==> src/rtl/sha_pad.sv <==
// SHA-256 style message padder: buffers message bytes into NL-byte blocks,
// appends 0x80, zero fill and the big-endian bit length, and hands blocks downstream.
module sha_pad #(
    parameter int NL = 64,
    parameter int LW = 64
) (
    input  logic       clk,
    input  logic       rst,
    input  logic [7:0] Data_In,
    input  logic       Valid_In,
    input  logic       Last_In,
    output logic       Accept,
    output logic [7:0] Data_Block [0:NL-1],
    output logic       Enable,
    output logic       Function,
    input  logic       Ready_In,
    output logic       Done
);

    localparam int CW = $clog2(NL + 1);
    localparam int IW = $clog2(NL);
    localparam int LB = LW / 8;
    localparam int BW = LW - 3;

    typedef enum logic [1:0] {ST_LOAD, ST_PAD, ST_EMIT, ST_WAIT} state_t;

    state_t        r_state;
    logic [CW-1:0] r_cnt;
    logic [BW-1:0] r_bytes;
    logic [7:0]    r_buf [0:NL-1];
    logic          r_pad_pending;
    logic          r_in_pad;
    logic          r_final;
    logic          r_func;
    logic          r_enable;
    logic          r_done;
    logic          r_accept;

    logic          w_acc;
    logic          w_put80;
    logic [CW-1:0] w_cnt_pad;
    logic          w_pp_after;
    logic          w_put_len;
    logic [LW-1:0] w_len;

    assign w_acc      = Valid_In && r_accept;
    assign w_put80    = r_pad_pending && (r_cnt < CW'(NL));
    assign w_cnt_pad  = r_cnt + (w_put80 ? CW'(1) : CW'(0));
    assign w_pp_after = r_pad_pending && !w_put80;
    // The length only fits when the 0x80 marker landed in front of the length field.
    assign w_put_len  = !w_pp_after && (w_cnt_pad <= CW'(NL - LB));
    assign w_len      = {r_bytes, 3'b000};

    assign Data_Block = r_buf;
    assign Accept     = r_accept;
    assign Enable     = r_enable;
    assign Function   = r_func;
    assign Done       = r_done;

    // Block assembly, padding and downstream handshake state machine
    always_ff @(posedge clk or negedge rst) begin
        if (!rst) begin
            r_state       <= ST_LOAD;
            r_cnt         <= '0;
            r_bytes       <= '0;
            r_pad_pending <= 1'b0;
            r_in_pad      <= 1'b0;
            r_final       <= 1'b0;
            r_func        <= 1'b0;
            r_enable      <= 1'b0;
            r_done        <= 1'b0;
            r_accept      <= 1'b1;
            for (int i = 0; i < NL; i++) r_buf[i] <= 8'h00;
        end else begin
            r_enable <= 1'b0;
            r_done   <= 1'b0;
            case (r_state)
                ST_LOAD: begin
                    if (w_acc) begin
                        r_buf[r_cnt[IW-1:0]] <= Data_In;
                        r_cnt   <= r_cnt + CW'(1);
                        r_bytes <= r_bytes + BW'(1);
                        if (Last_In) begin
                            r_pad_pending <= 1'b1;
                            r_in_pad      <= 1'b1;
                            r_accept      <= 1'b0;
                            r_state       <= ST_PAD;
                        end else if (r_cnt == CW'(NL - 1)) begin
                            r_accept <= 1'b0;
                            r_enable <= 1'b1;
                            r_state  <= ST_EMIT;
                        end
                    end
                end
                ST_PAD: begin
                    if (w_put80) r_buf[r_cnt[IW-1:0]] <= 8'h80;
                    r_cnt         <= w_cnt_pad;
                    r_pad_pending <= w_pp_after;
                    if (w_put_len) begin
                        for (int k = 0; k < LB; k++) r_buf[NL-LB+k] <= w_len[LW-1-8*k -: 8];
                        r_final <= 1'b1;
                    end
                    r_enable <= 1'b1;
                    r_state  <= ST_EMIT;
                end
                ST_EMIT: begin
                    r_state <= ST_WAIT;
                end
                ST_WAIT: begin
                    if (Ready_In) begin
                        for (int i = 0; i < NL; i++) r_buf[i] <= 8'h00;
                        r_cnt  <= '0;
                        r_func <= 1'b1;
                        if (r_final) begin
                            r_final  <= 1'b0;
                            r_in_pad <= 1'b0;
                            r_bytes  <= '0;
                            r_func   <= 1'b0;
                            r_done   <= 1'b1;
                            r_accept <= 1'b1;
                            r_state  <= ST_LOAD;
                        end else if (r_pad_pending || r_in_pad) begin
                            r_state <= ST_PAD;
                        end else begin
                            r_accept <= 1'b1;
                            r_state  <= ST_LOAD;
                        end
                    end
                end
                default: begin
                    r_accept <= 1'b1;
                    r_state  <= ST_LOAD;
                end
            endcase
        end
    end

endmodule

==> config.mk <==
export PLATFORM = asap7
export DESIGN_NAME = sha_pad
export DESIGN_NICKNAME = d
export VERILOG_FILES = /design/src/rtl/sha_pad.sv
export SDC_FILE = /design/constraint.sdc
export NUM_CORES = 1
export LEC_CHECK = 0
export BUFFER_PORTS_ARGS = -buffer_cell BUFx2_ASAP7_75t_R
export CAP_MARGIN = 20
export CORE_MARGIN = 1.2
export CORE_UTILIZATION = 58
export CORNER = TC
export CTS_CLUSTER_SIZE = 12
export DETAILED_ROUTE_END_ITERATION = 10
export GPL_TIMING_DRIVEN = 0
export PLACE_DENSITY = 0.89
export SETUP_SLACK_MARGIN = 30.0
export SKIP_CTS_REPAIR_TIMING = 1
export SYNTH_ARGS = -nofsm -noshare
export SYNTH_HDL_FRONTEND = slang
export SYNTH_SLANG_ARGS = --single-unit
==> constraint.sdc <==
# times in ps, capacitances in fF
create_clock -name clk -period 400 [get_ports clk]
set_input_delay 0 -clock clk [delete_from_list [all_inputs] [get_ports clk]]
set_output_delay 0 -clock clk [all_outputs]
set_load 1 [all_outputs]
== Yosys cells after proc, flatten, opt, wreduce, memory -nomap -nowiden ==
Index checks and enable logic that the tools add are counted.

* Output and inout bits: 516
* Input bits: 13
* Register bits after elaboration: 589

* Bitwise logic cells: 4
* $add $sub $neg: 3
* Order comparisons: 4
* Multiplexer cells: 47
* Reduce and logical (&&, ||, !) cells: 23
* Equality and inequality tests: 13

{| class="wikitable"
|+ Operator list
! cell !! count
|-
| 2-to-1 mux 512 bit || 3
|-
| case mux 512 bit (3 select lines) || 1
|-
| bitwise mux 512 bit || 1
|-
| AND 448 bit || 1
|-
| inverter 448 bit || 1
|-
| 2-to-1 mux 61 bit || 3
|-
| case mux 61 bit (2 select lines) || 1
|-
| 2-to-1 mux 64 bit || 1
|-
| bitwise OR 64 bit || 1
|-
| adder 61 x 1 -> 61 bit, second input constant || 1
|-
| demux 8 bit (select 6 bit) || 1
|-
| 2-to-1 mux 1 bit || 22
|-
| case mux 7 bit (3 select lines) || 1
|-
| 2-to-1 mux 7 bit || 2
|-
| != test 2 bit, second input constant || 6
|-
| AND reduction 3 bit || 4
|-
| AND reduction 4 bit || 3
|-
| case mux 1 bit (2 select lines) || 5
|-
| AND reduction 5 bit || 2
|-
| != test 3 bit, second input constant || 3
|-
| 2-to-1 mux 2 bit || 4
|-
| 2-to-1 mux 8 bit || 1
|-
| case mux 2 bit (4 select lines) || 1
|-
| adder 7 x 1 -> 7 bit || 1
|-
| 16 further kinds || 24
|}

== Logic depth before layout (Yosys ltp) ==
Gate-level depths: netlist of run 1.

* Word-level depth: 10
* Gate-level depth with buffers: 11
* Depth with buffers taken out: 6

== Least setup slack after synthesis of run 1 ==
OpenSTA, ideal clock, no wires.

* Path kind: reg2reg
* Start point: reg r_bytes[13]
* End point: reg r_bytes[54]
* Cell stages (with the launch flop): 7
* Path slack: 44.9 ps
* Arrival time: 334.2 ps
* Library setup time: 20.9 ps
* Path through: DFFASRHQNx1 OR5x2 OR3x2 OR5x1 OR4x1 OR4x1 NAND2x2

* Longest elaborated chain between the ends: 3

{| class="wikitable"
|+ Ends and longest elaborated chain
! what !! RTL line !! text
|-
| start, declared || 29 || <nowiki>logic [BW-1:0] r_bytes;</nowiki>
|-
| start signal, assigned || 82 || <nowiki>r_bytes <= r_bytes + BW'(1);</nowiki>
|-
| adder 61 x 1 -> 61 bit || 82 ||
|-
| 2-to-1 mux 61 bit || 79 || <nowiki>if (w_acc) begin</nowiki>
|-
| case mux 61 bit (2 select lines) || 77 || <nowiki>case (r_state)</nowiki>
|}

Every way passes these cells. The select of a mux whose other input is x is not followed.
A chain may end at the register's enable or synchronous reset.

== Final worst setup path of run 1 ==
* Start point: reg r_bytes[29]
* End point: reg r_bytes[52]

The elaborated chain is that of the path after synthesis.

==> metrics.md, run 1 <==
| Metric | Value |
|---|---|
| Most used cell, CP | `OR4x1` |
| Flops & latches, synth | `589` |
| Worst-Skew Late Latency | `107 ps` |
| Post-DP HPWL | `9.144 mm` |
| Crit-path cells | `OR4x1, OR3x1, OR5x1, BUFx6f, OR4x1, XOR2x2, AND2x2` |
| HP Class | `primary input to flop` |
| Worst-margin pin slew | `250.9 ps` |
| Number of buffers inserted during clock tree synthesis | `55` |
| Die width | `29.68 µm` |
| Type of origin of the critical path | `flop` |
| Die Ht | `29.68 µm` |
| Clock transition at path regs | `13 ps` |
| R2R setup slack | `19 ps` |
| Period utilization | `95.35%` |
| Pre-CTS worst setup slack | `-7.099 ps` |
| Fillers | `3327` |
| Area growth from synthesis to layout | `24.56%` |
| Setup ws final | `18.59 ps` |
| Data arrival, critical path | `461 ps` |
| PwrDens | `9825 nW/µm²` |
| WL/cell | `2.785 µm` |
| Worst Reg-to-Reg Cells | `7` |
| Io pins | `529` |
| Xor/xnor share of the synthesized area | `1.527%` |
| Max Root-Sink Buffers | `3` |
| 1st-pass router iterations | `6` |
| Largest delay share family, worst path | `simple AND/OR/NAND/NOR gates` |
| Setup TNS | `0 ps` |
| F_max | `2.622 GHz` |
| Number of max-cap violations | `0` |
| Post-synth top flop | `DFFASRHQNx1` |
| IO Port Bufs | `528` |
| Gpl congestion | `0.6180` |
| Hold depth | `5` |
| Die area | `880.8 µm²` |
| Avg Inst Size Synth | `0.1456 µm²` |
| Post-route insts no fill | `4505` |
| # rows | `100` |
| Final wirelength | `12.55 mm` |
| Status | `finished clean` |
| Detail Route Antenna Nets | `0` |
| Min Tclk post-route | `381.4 ps` |
| Count of buffer and inverter cells on the critical path | `1` |
| Critical path depth | `7` |
| GRT Total Usage | `16.11%` |
| Slowest CP cell | `DFFASRHQNx1` |
| Synth Cell Area | `431.6 µm²` |
| Simple-Gate Fraction of Synth Area | `12.63%` |
| Setup CP Type | `flop to flop` |
| Via Count | `34870` |
| First-pass GRT wire length | `18.01 mm` |
| DR DRC count | `0` |
| Syn Inst Count | `2965` |
| Critical Path Fanout Max | `5` |
| Via density | `7.740` |
| Compound-Gate Fraction of Synth Area | `23.80%` |
| # clock sinks | `589` |
| Final Instance Area | `537.6 µm²` |
| Share of post-route cells with drive strength above 1 | `34.41%` |
| DR iter-0 viols | `861` |
| Static Leak | `463.9 nW` |
| Vias in the first global route | `29700` |
| Grt ovf | `0` |
| Post-route clock skew | `11.88 ps` |
| Final Hold Violating Endpoints | `0` |
| Yosys warning count | `1` |
| Post-synthesis adder-cell area fraction | `0%` |
| Diode count | `0` |
| Root Buffer | `BUFx8` |
| Required @ worst endpoint | `480 ps` |
| RSZ-0062 raised after global routing | `yes` |
| Main combinational cell family by area after synthesis | `compound AO/OA/AOI/OAI gates` |
| Rel. slew slack | `21.59%` |
| Starting Density | `58.73%` |
| Sequential fraction of the synthesis area | `51.73%` |
| Clock tree from TritonCTS | `built` |
| Tot Pwr | `5.282 mW` |
| Area post-placement | `505.9 µm²` |
| Count of different cell masters after synthesis | `42` |
| Htree depth | `2` |
| DP Cell Count | `4338` |
| Largest net degree at the start of global routing | `94` |
| Worst stage delay on the critical path | `78 ps` |
| Synth async-reset ratio | `100.0%` |
| Core area | `734.8 µm²` |
| Max Slew Vio Count | `0` |
| Element type at the critical path end | `flop` |
| Worst ir drop on vdd | `7.402 mV` |
| Final Setup Violations | `0` |
| Final Net Count | `4264` |
==> cells by family after synthesis <==
group                     after synthesis
DFF                                   589
xor gates and xnor gates               41
and+or+nand+nor                       603
buffers and inverters                 805
AOI/OAI and AO/OA                     926
other                                   1
==> through the flow <==
step / utilization (%) / hold slack, ps
detailed placement: 68.84 / 16.94
global route: 73.16 / 0.2235
floorplan: - / -26.67
finish: 73.16 / 3.976
CTS: 71.32 / -99.16
global placement: 68.47 / 43.40
==> power breakdown <==
part / total (mW) / leakage, nW / switching (mW) / internal, mW
registers: 1.55 / 84.4 / 0.161 / 1.39
logic: 2.14 / 351 / 1.32 / 0.819
clock network: 1.59 / 28.1 / 0.680 / 0.913
total: 5.28 / 464 / 2.16 / 3.12
==> cell usage after synthesis (54+ instances only) <==
cell         number  area [µm²]
NAND2x1          90       7.873
INVx1           547       23.93
AO21x1          202       17.67
BUFx3            65       5.686
BUFx2           180       13.12
DFFASRHQNx1     589       223.3
OA22x2           54       7.873
OA21x2          229       23.37
AND3x1          140       12.25
AO32x1           58       6.765
OR3x1           129       11.28
OAI21x1         296       34.53
OR2x2            72       6.299
==> state kept, by name, indices dropped and copies added (netlist names), 2 cells and up <==
register and flops:
r_state 2, Data_Block 512, r_bytes 61, r_cnt 7
==> cells in the final DEF, fill, tap and decap left out, drive strengths merged, types with 73 or more instances in the layout <==
| master | count |
|---|---|
| AND3 | 141 |
| OR2 | 73 |
| OAI21 | 296 |
| OA21 | 229 |
| NAND2 | 91 |
| AO21 | 202 |
| TIEHI | 589 |
| DFFASRHQN | 589 |
| OR3 | 131 |
| BUF | 953 |
| INV | 551 |
==> layout make-up <==
type	instances	area, µm²	share of cell area [%]
sequential	589	223.3	41.53
tap	251	7.319	1.361
tie	589	25.76	4.792
multi-input combinational	1570	166.2	30.91
timing repair buffer	641	50.04	9.308
buffer	256	22.72	4.225
clock buffer	56	16.99	3.160
clock inverter	4	1.225	0.2278
inverter	549	24.12	4.486
==> final timing paths <==
check                         startpoint               to
min                           Data_In[3]  Data_Block[355]
max in group asynchronous            rst           Accept
min in group asynchronous            rst  Data_Block[446]
min reg2reg                Data_Block[1]    Data_Block[1]
max reg2reg                  r_bytes[29]      r_bytes[52]
max                          r_bytes[29]      r_bytes[52]
==> routing by layer <==
metal | GRT usage (%) | wire [µm]
M7 | 0 | 0
M6 | 0 | 5
M5 | 4.092 | 528
M4 | 7.137 | 2120
M3 | 33.55 | 6332
M2 | 34.55 | 3561
==> tightest hold or removal path: cells and delay by family <==
family	cells	cell delay [ps]
compound gates	1	16
buf+inv	3	54
simple gates	1	50
(Power assumes the default switching activity.)
==> inputs of run 2 (changes only) <==
--- a/config.mk
+++ b/config.mk
@@ -6,13 +6,13 @@
 export NUM_CORES = 1
 export LEC_CHECK = 0
 export BUFFER_PORTS_ARGS = -buffer_cell BUFx2_ASAP7_75t_R
-export CAP_MARGIN = 20
 export CORE_MARGIN = 1.2
 export CORE_UTILIZATION = 58
 export CORNER = TC
 export CTS_CLUSTER_SIZE = 12
 export DETAILED_ROUTE_END_ITERATION = 10
 export GPL_TIMING_DRIVEN = 0
+export HOLD_SLACK_MARGIN = 5.0
 export PLACE_DENSITY = 0.89
 export SETUP_SLACK_MARGIN = 30.0
 export SKIP_CTS_REPAIR_TIMING = 1
==> run 2 against run 1 <==
Via count fell by 0.16%; core utilization barely moved; first-iteration DRC count fell by 2.2%; non-clock buffer count rose by 2; global-route usage did not move; clock skew fell by 0.39 ps; final cell count barely moved; sequential share of layout area barely moved; maximum frequency rose by 0.43%; sequential power barely moved; critical path type unchanged; critical endpoint unchanged; largest cell class unchanged; highest routed layer is now M5.
==> metrics.md, run 2 (synthesis results as in run 1) <==
| Metric | Value |
|---|---|
| Status | `finished clean` |
| Period utilization | `94.94%` |
| Root Buffer | `BUFx8` |
| Htree depth | `2` |
| Critical Path Fanout Max | `5` |
| F_max | `2.633 GHz` |
| Number of buffers inserted during clock tree synthesis | `55` |
| Share of post-route cells with drive strength above 1 | `34.45%` |
| DR DRC count | `0` |
| Type of origin of the critical path | `flop` |
| Die width | `29.68 µm` |
| Pre-CTS worst setup slack | `-7.099 ps` |
| # rows | `100` |
| Max Root-Sink Buffers | `3` |
| Core area | `734.8 µm²` |
| WL/cell | `2.781 µm` |
| IO Port Bufs | `528` |
| Via Count | `34810` |
| Setup ws final | `20.23 ps` |
| Vias in the first global route | `29700` |
| Worst ir drop on vdd | `7.398 mV` |
| Post-DP HPWL | `9.144 mm` |
| Element type at the critical path end | `flop` |
| Clock tree from TritonCTS | `built` |
| Die area | `880.8 µm²` |
| PwrDens | `9825 nW/µm²` |
| Data arrival, critical path | `460 ps` |
| Final Net Count | `4266` |
| Starting Density | `58.73%` |
| GRT Total Usage | `16.11%` |
| Min Tclk post-route | `379.8 ps` |
| Required @ worst endpoint | `480 ps` |
| Most frequent cells in the layout | `BUFx2, DFFASRHQNx1, TIEHIx1` |
| Via density | `7.724` |
| Area post-placement | `505.9 µm²` |
| RSZ-0062 raised after global routing | `yes` |
| Rel. slew slack | `18.94%` |
| Worst R2R End | `r_bytes[52]` |
| Worst-Skew Late Latency | `107 ps` |
| Final Setup Violations | `0` |
| Io pins | `529` |
| Crit Reg-Reg Startpoint | `r_bytes[29]` |
| Grt ovf | `0` |
| Clock transition at path regs | `13 ps` |
| Max Slew Vio Count | `0` |
| First-pass GRT wire length | `18.01 mm` |
| Setup CP Type | `flop to flop` |
| Detail Route Antenna Nets | `0` |
| Max FFs per register | `512` |
| Gpl congestion | `0.6180` |
| Most common cell after layout, fill and taps aside | `BUFx2` |
| Worst-margin pin slew | `259.4 ps` |
| Final Instance Area | `537.8 µm²` |
| R2R setup slack | `20 ps` |
| HP Class | `primary input to async pin` |
| Largest net degree at the start of global routing | `94` |
| Final Hold Violating Endpoints | `0` |
| Area growth from synthesis to layout | `24.62%` |
| Final wirelength | `12.53 mm` |
| Post-layout utilization of the core | `73.19%` |
| Die Ht | `29.68 µm` |
| Static Leak | `464.2 nW` |
| 1st-pass router iterations | `4` |
| Number of max-cap violations | `0` |
| Diode count | `0` |
| # clock sinks | `589` |
| DR iter-0 viols | `842` |
| Worst Reg-to-Reg Cells | `7` |
| Post-route clock skew | `11.49 ps` |
## run 2: how the worst max path moves through the flow
| stage | startpoint | end | slack (ps) | cells past startpoint |
|---|---|---|---|---|
| after global placement | rst | Accept | -1110 | 1 |
| after global routing | r_bytes[18] | r_bytes[52] | 16 | 8 |
| after CTS | r_state[0] | Data_Block[301] | -15 | 9 |
| after detailed placement | r_state[0] | Data_Block[126] | -7 | 9 |
| after floorplan | r_bytes[13] | r_bytes[54] | 45 | 6 |
| final | r_bytes[29] | r_bytes[52] | 20 | 7 |
## run 2: area by class of cell
cell class              count  area [µm²]
plain buffers             256       22.72
clock buffers              56       16.99
clock inverters             4       1.225
fillers                  3324       197.0
inverters                 549       24.12
multi-input cells        1570       166.2
flip-flops and latches    589       223.3
well taps                 251       7.319
tie cells                 589       25.76
repair buffers            643       50.29
## run 2: critical path, cell delays in order (launching register included)
cell and delay, ps:
DFFASRHQNx1 78, OR4x1 49, OR3x1 34, OR5x1 65
BUFx6f 29, OR4x1 42, XOR2x2 36, AND2x2 19
## run 2: power by group
| group | total [mW] | internal, mW | switching [mW] | leakage (nW) |
|---|---|---|---|---|
| sequential | 1.55 | 1.39 | 0.160 | 84.4 |
| combinational | 2.14 | 0.820 | 1.32 | 352 |
| clock | 1.59 | 0.914 | 0.680 | 28.1 |
## run 2: per-stage QoR
step	hold slack (ps)	instances	TNS, ps	power, mW
floorplan	-26.67	3553	0	2.986
global placement	43.40	4332	-385273	3.521
detailed placement	16.94	4338	-340.7	3.551
CTS	-99.16	4398	-869.0	5.122
global route	6.127	4507	0	5.408
finish	5.914	4507	0	5.284
## run 2: per-layer routing
metal  vias to the layer above  share of wire [%]  wire, µm  track usage, %
M7                           -                  0         0               0
M6                           0                  0         0               0
M5                           0                4.2       531           4.092
M4                         510                 17      2094           7.137
M3                        3673                 50      6317           33.55
M2                       18940                 29      3589           34.55
M1                       11690                  -         -               -
==> inputs of run 3 (changes only) <==
==> constraint.sdc (replaced) <==
# times in ps, capacitances in fF
create_clock -name clk -period 400 [get_ports clk]
set_input_delay 60 -clock clk [delete_from_list [all_inputs] [get_ports clk]]
set_output_delay 60 -clock clk [all_outputs]
set_load 1 [all_outputs]
==> run 3 against run 2 <==
Worst setup slack lost 2.5 ps; hold slack better by 9.4 ps; first-iteration DRC count increased by 8.9%; global-route usage unchanged; wire length decreased by 1.1%; clock skew is 1.8 ps higher; largest power group unchanged; sequential power hardly changed; combinational power about the same; clock power about the same; final cell count down 1.0%; via count shrank 0.96%.
==> metrics.md, run 3 (synthesis results as in run 1) <==
| Metric | Value |
|---|---|
| PwrDens | `9828 nW/µm²` |
| Number of max-cap violations | `0` |
| WL/cell | `2.779 µm` |
| Htree depth | `2` |
| # rows | `100` |
| Io pins | `529` |
| Data arrival, critical path | `463 ps` |
| Element type at the critical path end | `flop` |
| RSZ-0062 raised after global routing | `yes` |
| Largest delay share family, worst path | `simple AND/OR/NAND/NOR gates` |
| Largest net degree at the start of global routing | `94` |
| R2R setup slack | `18 ps` |
| Hold depth | `4` |
| Critical Path Fanout Max | `5` |
| Die Ht | `29.68 µm` |
| Worst-margin pin slew | `252.9 ps` |
| Hold endpoint | `r_state[1]` |
| Sequential cell area | `223.3 µm²` |
| Worst-Skew Late Latency | `108 ps` |
| Worst Reg-to-Reg Cells | `8` |
| Most frequent cells in the layout | `BUFx2, DFFASRHQNx1, TIEHIx1` |
| Core area | `734.8 µm²` |
| Vias in the first global route | `29700` |
| Most common cell after layout, fill and taps aside | `BUFx2` |
| Static Leak | `460.4 nW` |
| Detail Route Antenna Nets | `0` |
| Slowest CP cell | `OR5x1` |
| Type of origin of the critical path | `flop` |
| F_max | `2.616 GHz` |
| DR iter-0 viols | `917` |
| Max Root-Sink Buffers | `3` |
| Max FFs per register | `512` |
| Root Buffer | `BUFx8` |
| Final Hold Violating Endpoints | `0` |
| Worst stage delay on the critical path | `65 ps` |
| Post-DP HPWL | `9.144 mm` |
| Grt ovf | `0` |
| Gpl congestion | `0.6180` |
| Worst R2R End | `r_bytes[52]` |
| 1st-pass router iterations | `6` |
| Clock transition at path regs | `13 ps` |
| Min Tclk post-route | `382.3 ps` |
| Final wirelength | `12.39 mm` |
| Post-route clock skew | `13.27 ps` |
| Post-route insts no fill | `4460` |
| Worst ir drop on vdd | `7.402 mV` |
| Die width | `29.68 µm` |
| Status | `finished clean` |
| Period utilization | `95.58%` |
| Die area | `880.8 µm²` |
| Crit-path cells | `BUFx6f, OR3x1, OR4x1, OR5x1, BUFx6f, OR4x1, XOR2x2, AND2x2` |
| Via density | `7.730` |
| Clock tree from TritonCTS | `built` |
| Diode count | `0` |
| Starting Density | `58.73%` |
| First-pass GRT wire length | `18.01 mm` |
| Area taken by multi-input logic gates | `166.2 µm²` |
| Number of buffers inserted during clock tree synthesis | `55` |
| Rel. slew slack | `20.96%` |
| Count of buffer and inverter cells on the critical path | `2` |
| HP Class | `primary input to flop` |
| Via Count | `34480` |
| Max Slew Vio Count | `0` |
| IO Port Bufs | `528` |
| GRT Total Usage | `16.11%` |
| Share of post-route cells with drive strength above 1 | `33.71%` |
| # clock sinks | `589` |
| Final Net Count | `4219` |
| Area growth from synthesis to layout | `23.78%` |
| DR DRC count | `0` |
| Setup CP Type | `flop to flop` |
| DP Cell Count | `4338` |
| Setup TNS | `0 ps` |
| Final Setup Violations | `0` |
| Hold_sp | `Ready_In` |
| Fillers | `3361` |
| Crit Reg-Reg Startpoint | `r_bytes[18]` |
| Required @ worst endpoint | `480 ps` |
run 3: cell types whose count changed in the layout (fill, tap and decap cells not counted), sizes merged:
cell and delta:
BUF -47
run 3: routing by layer:
| metal | GRT usage (%) | share of wire, % | vias to the layer above | routed length, µm |
|---|---|---|---|---|
| M5 | 4.092 | 4.3 | 4 | 530 |
| M7 | 0 | 0 | - | 0 |
| M4 | 7.137 | 17 | 496 | 2149 |
| M2 | 34.55 | 28 | 18770 | 3457 |
| M1 | - | - | 11590 | - |
| M6 | 0 | 0 | 0 | 0 |
| M3 | 33.55 | 50 | 3613 | 6255 |
run 3: cell type report:
cell class	instances	share of cell area [%]
well taps	251	1.370
multi-input cells	1570	31.10
inverters	549	4.514
plain buffers	256	4.252
tie cells	589	4.823
repair buffers	596	8.734
clock inverters	4	0.2293
flip-flops and latches	589	41.80
clock buffers	56	3.180
run 3: stage by stage:
step | setup WS [ps] | total power, mW | utilization, % | hold slack, ps | cell area [µm²]
floorplan | 44.93 | 2.986 | - | 33.33 | 457.3
global placement | -1170 | 3.521 | 68.47 | 56.51 | 503.1
detailed placement | -10.93 | 3.551 | 68.84 | 56.91 | 505.9
CTS | -14.99 | 5.122 | 71.32 | -39.16 | 524.1
global route | 15.56 | 5.376 | 72.70 | 10.88 | 534.2
finish | 17.69 | 5.250 | 72.70 | 15.35 | 534.2
run 3: how the worst max path moves through the flow:
stage                            endpoint  depth (start not counted)  slack, ps         from
after floorplan               r_bytes[54]                          6         45  r_bytes[13]
after global placement             Accept                          1      -1170          rst
after detailed placement  Data_Block[126]                          9        -11     Ready_In
after CTS                 Data_Block[301]                          9        -15   r_state[0]
after global routing          r_bytes[52]                          8         16  r_bytes[18]
final                         r_bytes[52]                          8         18  r_bytes[18]
run 3: tightest hold or removal path, cell delays in order:
cell and delay [ps]:
BUFx2 15, BUFx2 24, NAND2x1 12, AO21x1 21
run 3: report_power, final:
part | switching, mW | total (mW) | internal [mW] | leakage (nW)
registers | 0.160 | 1.55 | 1.39 | 84.4
logic | 1.31 | 2.11 | 0.802 | 348
clock network | 0.680 | 1.59 | 0.914 | 28.1
